$ cat config.mk
export PLATFORM = asap7
export DESIGN_NAME = logic_unit_pipe
export DESIGN_NICKNAME = d
export VERILOG_FILES = /design/src/rtl/logic_unit_pipe.sv
export SDC_FILE = /design/constraint.sdc
export NUM_CORES = 1
export LEC_CHECK = 0
export BUFFER_PORTS_ARGS = -buffer_cell BUFx2_ASAP7_75t_R
export CORE_AREA = 0.8 0.8 25.5 13.4
export CORNER = TC
export CTS_CLUSTER_SIZE = 24
export DETAILED_ROUTE_END_ITERATION = 8
export DIE_AREA = 0 0 26.3 14.2
export SYNTH_ARGS = -nofsm -noshare
export SYNTH_HDL_FRONTEND = slang
export SYNTH_SLANG_ARGS = --single-unit
$ cat constraint.sdc
# times in ps, capacitances in fF
create_clock -name clk -period 369 [get_ports clk]
set_input_delay 18.45 -clock clk [delete_from_list [all_inputs] [get_ports clk]]
set_output_delay 18.45 -clock clk [all_outputs]
set_load 1 [all_outputs]
$ cat src/rtl/logic_unit_pipe.sv
// Pipelined paired bitwise logic unit with accumulator chaining and a DEPTH-entry result FIFO.
// Define LOGIC_UNIT_PIPE_FLAGS_EN to add per-entry zero/all-ones flags on the head (out_zero, out_ones).
module logic_unit_pipe #(
  parameter int WIDTH = 16,
  parameter int DEPTH = 4
) (
  input  logic                 clk,
  input  logic                 rst_n,
  input  logic                 in_valid,
  output logic                 in_ready,
  input  logic [2*WIDTH-1:0]   logic_in,
  input  logic [1:0]           logic_lines,
  input  logic                 chain,
  output logic                 out_valid,
  input  logic                 out_ready,
  output logic [2*WIDTH-1:0]   logic_out,
`ifdef LOGIC_UNIT_PIPE_FLAGS_EN
  output logic                 out_zero,
  output logic                 out_ones,
`endif
  output logic [15:0]          op_count
);

  localparam int AW = $clog2(DEPTH);
  localparam logic [AW:0] FULL_CNT = (AW+1)'(DEPTH);

  logic [2*WIDTH-1:0] mem [DEPTH];
  logic [AW-1:0]      wr_ptr, rd_ptr;
  logic [AW:0]        count;
  logic [WIDTH-1:0]   acc;
  logic [WIDTH-1:0]   op1, op2, primary, secondary;
  logic               push, pop;

  assign in_ready  = (count != FULL_CNT);
  assign out_valid = (count != '0);
  assign push      = in_valid && in_ready;
  assign pop       = out_valid && out_ready;
  assign logic_out = mem[rd_ptr];

  assign op1 = logic_in[2*WIDTH-1:WIDTH];
  assign op2 = chain ? acc : logic_in[WIDTH-1:0];

  always_comb begin
    primary   = '0;
    secondary = '0;
    case (logic_lines)
      2'd0: begin primary = op1 & op2; secondary = ~(op1 & op2); end
      2'd1: begin primary = op1 | op2; secondary = ~(op1 | op2); end
      2'd2: begin primary = op1 ^ op2; secondary = ~(op1 ^ op2); end
      default: begin primary = ~op1; secondary = ~op2; end
    endcase
  end

  always_ff @(posedge clk) begin
    if (!rst_n) begin
      wr_ptr   <= '0;
      rd_ptr   <= '0;
      count    <= '0;
      acc      <= '0;
      op_count <= '0;
      for (int i = 0; i < DEPTH; i++) mem[i] <= '0;
    end else begin
      if (push) begin
        mem[wr_ptr] <= {primary, secondary};
        wr_ptr      <= wr_ptr + 1'b1;
        acc         <= primary;
        op_count    <= op_count + 16'd1;
      end
      if (pop) rd_ptr <= rd_ptr + 1'b1;
      case ({push, pop})
        2'b10:   count <= count + 1'b1;
        2'b01:   count <= count - 1'b1;
        default: count <= count;
      endcase
    end
  end

`ifdef LOGIC_UNIT_PIPE_FLAGS_EN
  // Flags are computed at accept and stored alongside the entry they describe.
  logic [1:0] flag_mem [DEPTH];

  assign out_zero = flag_mem[rd_ptr][1];
  assign out_ones = flag_mem[rd_ptr][0];

  always_ff @(posedge clk) begin
    if (!rst_n) begin
      for (int i = 0; i < DEPTH; i++) flag_mem[i] <= '0;
    end else if (push) begin
      flag_mem[wr_ptr] <= {(primary == '0), (&primary)};
    end
  end
`endif

endmodule

**Word level (Yosys, flattened, before mapping)**

Memories as Yosys holds them, arrays and structs flattened. A register that Yosys moved wholly into a read port is not among the register bits.
Index checks and enable logic that the tools add are counted.

- Register bits after elaboration: 39
- RAM bits: 128
- Bits of input ports: 39
- Output and inout port bits: 50
- Logic and storage cells: 43
- Memories kept: 1

- Add/sub/neg operators: 5
- Equality and inequality tests: 5
- Muxes and demuxes: 13
- Bitwise gates (word level): 8
- Reductions and logical operators: 6

Memory list:

| memory | depth | width | rd ports | clocked after memory_dff | wr ports | RTL line | RTL |
|---|---|---|---|---|---|---|---|
| mem | 4 | 32 | 1 | 1 | 4 | 27 | `logic [2*WIDTH-1:0] mem [DEPTH];` |

Operators with widths:

| cell | count |
|---|---|
| case mux 16 bit (3 select lines) | 2 |
| inverter 16 bit | 5 |
| two-way mux 32 bit | 1 |
| OR reduction 32 bit | 1 |
| adder 16 x 1 -> 16 bit, second input constant | 1 |
| AND 16 bit | 1 |
| two-way mux 16 bit | 1 |
| bitwise OR 16 bit | 1 |
| XOR 16 bit | 1 |
| two-way mux 2 bit | 3 |
| case mux 3 bit (2 select lines) | 1 |
| two-way mux 1 bit | 5 |
| adder 2 x 1 -> 2 bit, second input constant | 2 |
| equality test 2 x 1 -> 1 bit, second input constant | 2 |
| equality test 2 bit, second input constant | 2 |
| adder 3 x 1 -> 3 bit, second input constant | 1 |
| != test 3 bit, second input constant | 1 |
| nonzero test 3 bit | 1 |
| subtractor 3 x 1 -> 3 bit, second input constant | 1 |
| logical AND 1 bit | 2 |
| zero test 2 bit | 1 |
| nonzero test 2 bit | 1 |

**Depth between registers and ports, before layout**

Gate-level depths: netlist of run 1.

- Depth after elaboration: 7
- Gate-level depth with buffers: 8
- Depth with buffers taken out: 6

**Least setup slack after synthesis of run 1**

Ideal clock, no wire load.

- Path kind: register to register
- Start point: register count[1]
- End point: register op_count[5]
- Setup time: 20.2 ps
- Arrival time: 268.8 ps
- Data required time: 348.8 ps
- Path slack: 80.0 ps
- Stages on the path, launching flop included: 8
- Buffers on the path: 1
- Period minus slack after synthesis: 289.0 ps
- Cell sequence: DFFHQNx1 NAND2x2 OAI21x1 BUFx6f OR3x2 OR4x1 NAND2x1 AND3x2

- Longest elaborated chain between the ends: 2

Ends and longest elaborated chain:

| what | RTL line | RTL |
|---|---|---|
| start, declared | 29 | `logic [AW:0] count;` |
| start signal, assigned | 71 | `2'b10: count <= count + 1'b1;` |
| start signal, assigned | 72 | `2'b01: count <= count - 1'b1;` |
| start signal, assigned | 73 | `default: count <= count;` |
| != test 3 bit | 34 | `assign in_ready = (count != FULL_CNT);` |
| logical AND 1 bit | 36 | `assign push = in_valid && in_ready;` |
| end signal, assigned | 67 | `op_count <= op_count + 16'd1;` |
| end, declared | 21 | `output logic [15:0] op_count` |

Every way passes these cells.
A chain may end at the register's enable or synchronous reset.

==> impl_metrics.py, run 1 <==
metrics = {
    "run_status": {
        "status": "finished, final reports clean",
    },
    "sta": {
        "relSlewSlack_pct": 51.4,
        "period_share_pct": 95.4,
        "fmax_mhz": 2840,
        "finalCriticalPeriod_ps": 352,
        "fin_setup_tns_ps": 0,
        "skew_ps": 7.05,
        "setup_viol": 0,
        "finalMaxSlewViolations": 0,
        "tightest_slew_ps": 155,
        "finalHoldViolCount": 0,
        "rsz0062_at_grt": "no",
    },
    "place": {
        "place_area_um2": 135,
        "dp_hpwl_um": 2100,
        "gp_congestion": 0.559,
        "io_buffers": 88,
    },
    "critical_path": {
        "critPathMaxStageDelay_ps": 54,
        "cp.arrival_ps": 334,
        "slowest_stage": "DFFHQNx1",
        "required_ps": 351,
        "path_class": "flop to primary output",
        "cp_max_fo": 22,
        "crit_path_start_kind": "flop",
        "endpoint_kind": "primary output",
        "cp_cell_sequence": "INVx1 > BUFx3 > OA211x2 > AO21x1 > BUFx2",
    },
    "drt": {
        "drt_wl_total_um": 3050,
        "ant_nets": 0,
        "vias": 9565,
        "post-route-drc-count": 0,
        "post_drt_wl_per_cell_um": 2.50,
        "first_pass_iters": 4,
        "vias_per_cell": 7.87,
        "drt_first_iter_violations": 176,
    },
    "final_layout": {
        "area_growth_pct": 10.7,
        "final_common_cell": "DFFHQNx1",
        "nNetsFinal": 1152,
        "final_area_um2": 143,
        "layout_common_cells": "DFFHQNx1 (168), AO21x1 (162), INVx1 (137)",
        "layout-drive-gt1-share_pct": 25.9,
        "antennaDiodeCount": 0,
        "register_area_um2": 49.3,
        "fillCellCount": 1563,
        "multi_input_area_um2": 67.9,
    },
    "power_and_ir_drop": {
        "p_leak_nw": 134,
        "ir_drop_v": 0.00406,
        "power.density_nw_per_um2": 10800,
        "pwr-share-seq_pct": 40.0,
        "combPwrFrac_pct": 19.8,
        "p_int_mw": 1.12,
        "p_clk_share_pct": 40.2,
        "p_sw_mw": 0.426,
        "p_sw_share_pct": 27.5,
    },
    "yosys": {
        "ys_types": 29,
        "syn_nets": 1084,
        "synth_area_um2": 129,
        "syn_inst": 1045,
        "syn_area_per_cell_um2": 0.124,
        "yosysWarnings": 1,
        "seq_area_frac_synth_pct": 38.1,
        "ys_ff_latch": 169,
    },
    "die": {
        "die_x_um": 26.3,
        "io_pins": 89,
        "core_um2": 307,
        "dieHeight_um": 14.2,
        "die-area_um2": 373,
        "initial_utilization_pct": 42.2,
        "row_count": 46,
    },
    "cts": {
        "cts.reportedPaths.clkPinSlew_ps": 13,
        "h-tree-depth": 4,
        "cts_buffer_depth": 2,
        "ctsResizeCount": 0,
        "clock_sinks": 169,
        "cts_tree": "built",
        "insertion_delay_ps": 80,
        "cts_buffers": 17,
        "cts-root-buf": "BUFx8",
    },
    "global_routing": {
        "grt.total_usage_pct": 9.96,
        "grt_pass1_vias": 8233,
        "overflow": 0,
        "grt_start_max_net_pins": 77,
        "grt_pass1_wl_um": 4570,
    },
    "worst_hold_path": {
        "hold_path.class": "primary input to flop",
    },
    "run": {
        "maxCapViolCount": 0,
    },
}
-- layout make-up --
type | count | share of cell area, %
Multi-Input combinational cell | 663 | 47.5
Sequential cell | 169 | 34.5
Timing Repair Buffer | 125 | 6.98
Clock buffer | 27 | 4.84
Inverter | 137 | 4.19
Tap cell | 92 | 1.87
Clock inverter | 3 | 0.204
-- worst paths after layout --
kind              depth (start not counted)  slack [ps]                       end                  start
setup / recovery                          5          17             logic_out[18]                   flop
hold / removal                            3           4  mem[1][31]$_SDFFCE_PN0P_           logic_in[31]
setup reg to reg                          5          38      mem[3][17]$_DFFE_PP_  count[0]$_SDFFE_PN0P_
hold reg to reg                           1          52       mem[3][7]$_DFFE_PP_    mem[3][7]$_DFFE_PP_
-- sequential cells by signal, indices dropped and copies added (netlist names), named ones only --
register and flops:
wr_ptr 2, rd_ptr 2, acc 16, count 3, op_count 16, mem 128
-- per-stage QoR --
| step | hold WS, ps | total power [mW] | cells | util, % | worst slack [ps] |
|---|---|---|---|---|---|
| floorplan | 46.3 | 0.874 | 1045 | - | 80.0 |
| global placement | 52.5 | 0.938 | 1178 | 44.1 | 50.1 |
| detailed placement | 52.5 | 0.939 | 1178 | 44.1 | 43.9 |
| CTS | 4.14 | 1.55 | 1213 | 46.6 | 15.8 |
| global route | 3.49 | 1.59 | 1216 | 46.7 | 3.92 |
| finish | 4.18 | 1.55 | 1216 | 46.7 | 16.9 |
-- critical path: cells and delay by family (launching register included) --
family | cells | cell delay (ps)
buffers and inverters | 3 | 114
AOI/OAI and AO/OA | 2 | 78
DFF | 1 | 54
-- synth_stat cells --
cell | instances | area [um2]
BUFx3 | 9 | 0.787
AO22x1 | 16 | 2.10
MAJx2 | 14 | 1.84
OA21x2 | 3 | 0.306
OR2x2 | 10 | 0.875
AO21x1 | 162 | 14.2
XNOR2x2 | 7 | 1.12
NAND2x2 | 3 | 0.437
OAI22x1 | 64 | 9.33
OR3x1 | 31 | 2.71
AND2x2 | 48 | 4.20
AND3x1 | 108 | 9.45
OR3x2 | 1 | 0.102
DFFHQNx1 | 169 | 49.3
XNOR2x1 | 4 | 0.700
AND3x2 | 1 | 0.102
OA211x2 | 48 | 5.60
AND4x1 | 1 | 0.102
NAND2x1 | 46 | 4.02
INVx1 | 137 | 5.99
NOR2x1 | 39 | 3.41
OAI21x1 | 21 | 2.45
AOI211x1 | 13 | 2.27
BUFx6f | 4 | 0.583
OR4x1 | 6 | 0.612
BUFx2 | 61 | 4.45
BUFx4f | 2 | 0.233
NAND3x1 | 1 | 0.160
AOI21x1 | 16 | 1.87
-- routing by layer --
metal / share of wire, % / GRT usage, % / vias to the layer above / wire, um
M1: - / - / 3717 / -
M2: 46 / 26.0 / 5222 / 1410
M4: 11 / 4.37 / 79 / 348
M5: 2.0 / 1.89 / 0 / 60
M6: 0 / 0 / 0 / 0
M7: 0 / 0 / - / 0
M3: 40 / 16.6 / 547 / 1230
-- cell families after synthesis --
| family | count (synthesis) | share of synthesized area [%] |
|---|---|---|
| buf+inv | 213 | 9.32 |
| fa+ha+maj | 14 | 1.42 |
| compound gates | 343 | 29.5 |
| xor+xnor | 11 | 1.41 |
| flops | 169 | 38.1 |
| simple gates | 295 | 20.3 |
-- power by group through the flow --
stage	combinational (mW)	sequential [mW]	clock (mW)
after floorplan	0.244	0.630	0
after global placement	0.303	0.635	0
after detailed placement	0.304	0.636	0
after CTS	0.306	0.621	0.626
after global routing	0.322	0.621	0.645
final	0.306	0.620	0.623
-- what timing repair did --
item	in CTS	in global routing
setup buffers	0	3
hold endpoints to repair	3	0
hold buffers	5	0
setup endpoints to repair	0	1
Power figures use the tool's default switching activity.
==> inputs of run 2 (changes only) <==
==> config.mk (replaced) <==
export PLATFORM = asap7
export DESIGN_NAME = logic_unit_pipe
export DESIGN_NICKNAME = d
export VERILOG_FILES = /design/src/rtl/logic_unit_pipe.sv
export SDC_FILE = /design/constraint.sdc
export NUM_CORES = 1
export LEC_CHECK = 0
export BUFFER_PORTS_ARGS = -buffer_cell BUFx4_ASAP7_75t_R
export CORE_AREA = 0.8 0.8 21.7 11.5
export CORNER = TC
export CTS_CLUSTER_SIZE = 24
export DETAILED_ROUTE_END_ITERATION = 8
export DIE_AREA = 0 0 22.5 12.3
export PLACE_DENSITY = 0.81
export SYNTH_ARGS = -nofsm -noshare
export SYNTH_HDL_FRONTEND = slang
export SYNTH_SLANG_ARGS = --single-unit
==> run 2 against run 1 <==
Clock skew down 0.59 ps. Maximum frequency is 3.1% lower. Sequential power decreased by 1%.
==> impl_metrics.py, run 2 (synthesis gave the netlist of run 1 again) <==
metrics = {
    "run_status": {
        "status": "finished, final reports clean",
    },
    "place": {
        "gp_congestion": 0.567,
        "io_buffers": 88,
        "dp_hpwl_um": 1900,
    },
    "drt": {
        "m3_length_um": 1150,
        "routedLengthm2_um": 1120,
        "top_layer": "M6",
        "post-route-drc-count": 0,
        "first_pass_iters": 4,
        "drt_wl_total_um": 2730,
        "vias": 9623,
        "drt_first_iter_violations": 286,
        "dr_wl_m4_um": 410,
        "ant_nets": 0,
        "vias_per_cell": 8.06,
        "post_drt_wl_per_cell_um": 2.29,
    },
    "sta": {
        "finalCriticalPeriod_ps": 363,
        "skew_ps": 6.45,
        "rsz0062_at_grt": "no",
        "finalMaxSlewViolations": 0,
        "relSlewSlack_pct": 49.4,
        "period_share_pct": 98.4,
        "fmax_mhz": 2750,
        "finalHoldViolCount": 0,
        "setup_viol": 0,
        "tightest_slew_ps": 162,
        "fin_setup_tns_ps": 0,
    },
    "critical_path": {
        "crit_path_start_kind": "flop",
        "cp_max_fo": 68,
        "required_ps": 351,
        "r2r-start": "count[1]$_SDFFE_PN0P_",
        "reg2reg_depth": 7,
        "cp.arrival_ps": 345,
        "endpoint_kind": "primary output",
        "path_class": "flop to primary output",
    },
    "global_routing": {
        "grt_pass1_wl_um": 4270,
        "overflow": 0,
        "grt_start_max_net_pins": 93,
        "grt.total_usage_pct": 12.0,
        "grt_pass1_vias": 8364,
    },
    "final_layout": {
        "final_util_pct": 65.2,
        "reg_top3": "mem: 128 flops, acc: 16 flops, op_count: 16 flops",
        "nNetsFinal": 1143,
        "final_common_cell": "DFFHQNx1",
        "antennaDiodeCount": 0,
        "layout_common_cells": "DFFHQNx1 (168), AO21x1 (162), INVx1 (136)",
        "top_register": "mem",
        "layout-drive-gt1-share_pct": 25.4,
        "area_growth_pct": 10.7,
        "largest_register_ffs": 128,
    },
    "run": {
        "maxCapViolCount": 0,
    },
    "cts": {
        "h-tree-depth": 4,
        "postCtsSetupBuffers": 0,
        "clock_sinks": 169,
        "cts-root-buf": "BUFx4",
        "cts.reportedPaths.clkPinSlew_ps": 19,
        "insertion_delay_ps": 87,
        "cts_tree": "built",
        "cts_buffers": 17,
        "cts_buffer_depth": 2,
    },
    "power_and_ir_drop": {
        "p_leak_nw": 136,
        "power.density_nw_per_um2": 10100,
        "ir_drop_v": 0.00453,
    },
    "worst_hold_path": {
        "hold_path.class": "primary input to flop",
        "worstHoldPathCells": 4,
        "hp-start": "logic_in[19]",
    },
    "die": {
        "die_x_um": 22.5,
        "die-area_um2": 277,
        "initial_utilization_pct": 58.9,
        "dieHeight_um": 12.3,
        "core_um2": 219,
        "io_pins": 89,
        "row_count": 39,
    },
}
run 2: cell count changes in the layout (fill, tap and decap cells not counted), sizes merged:
cell,delta
INV,+6
BUF,-14
run 2: worst max-delay path: stages, from the launching register on:
cell,delay (ps)
DFFHQNx3,78
BUFx10,40
OA211x2,54
AO21x1,23
BUFx4,26
run 2: layer usage:
| layer | global-route usage, % | vias to the layer above |
|---|---|---|
| M3 | 20.4 | 693 |
| M4 | 3.84 | 82 |
| M2 | 32.8 | 5142 |
| M7 | 0 | - |
| M6 | 0 | 0 |
| M5 | 2.03 | 7 |
| M1 | - | 3699 |
run 2: per-stage QoR:
stage / total power [mW] / setup slack [ps] / hold slack, ps / std cells / cell area [um2]
6_report: 1.45 / 5.81 / 2.38 / 1194 / 143
5_1_grt: 1.49 / 12.7 / 0.0203 / 1194 / 143
4_1_cts: 1.45 / 17.6 / 1.27 / 1193 / 143
3_5_place_dp: 0.948 / 33.6 / 52.6 / 1157 / 137
3_3_place_gp: 0.946 / 46.3 / 52.5 / 1157 / 137
2_1_floorplan: 0.874 / 80.0 / 46.3 / 1045 / 129
run 2: final timing paths:
check / end / slack, ps
worst max-delay path: logic_out[5] / 6
worst min-delay path: mem[3][3]$_DFFE_PP_ / 2
worst max register to register: mem[2][30]$_SDFFCE_PN0P_ / 25
worst min register to register: mem[0][12]$_SDFFCE_PN0P_ / 52
run 2: where the power goes:
group | switching, mW | leakage, nW | internal, mW
registers | 0.0220 | 37.5 | 0.592
clock network | 0.222 | 8.65 | 0.298
logic | 0.172 | 89.7 | 0.145
total | 0.415 | 136 | 1.04
run 2: area by class of cell:
class                      count  area (um2)
timing repair buffer         116        11.7
fill                        1135        76.4
clock inverter                 9       0.889
inverter                     137        6.01
tap                           78        2.27
sequential                   169        49.3
multi-input combinational    663        67.9
clock buffer                  22        4.96
run 2: repair_timing:
| action | 4_1_cts | 5_1_grt |
|---|---|---|
| pin swaps | 0 | 7 |
| resized for setup | 1 | 2 |
| endpoints found under the setup margin | 32 | 7 |
| hold endpoints to repair | 3 | 1 |
| hold buffers | 5 | 1 |
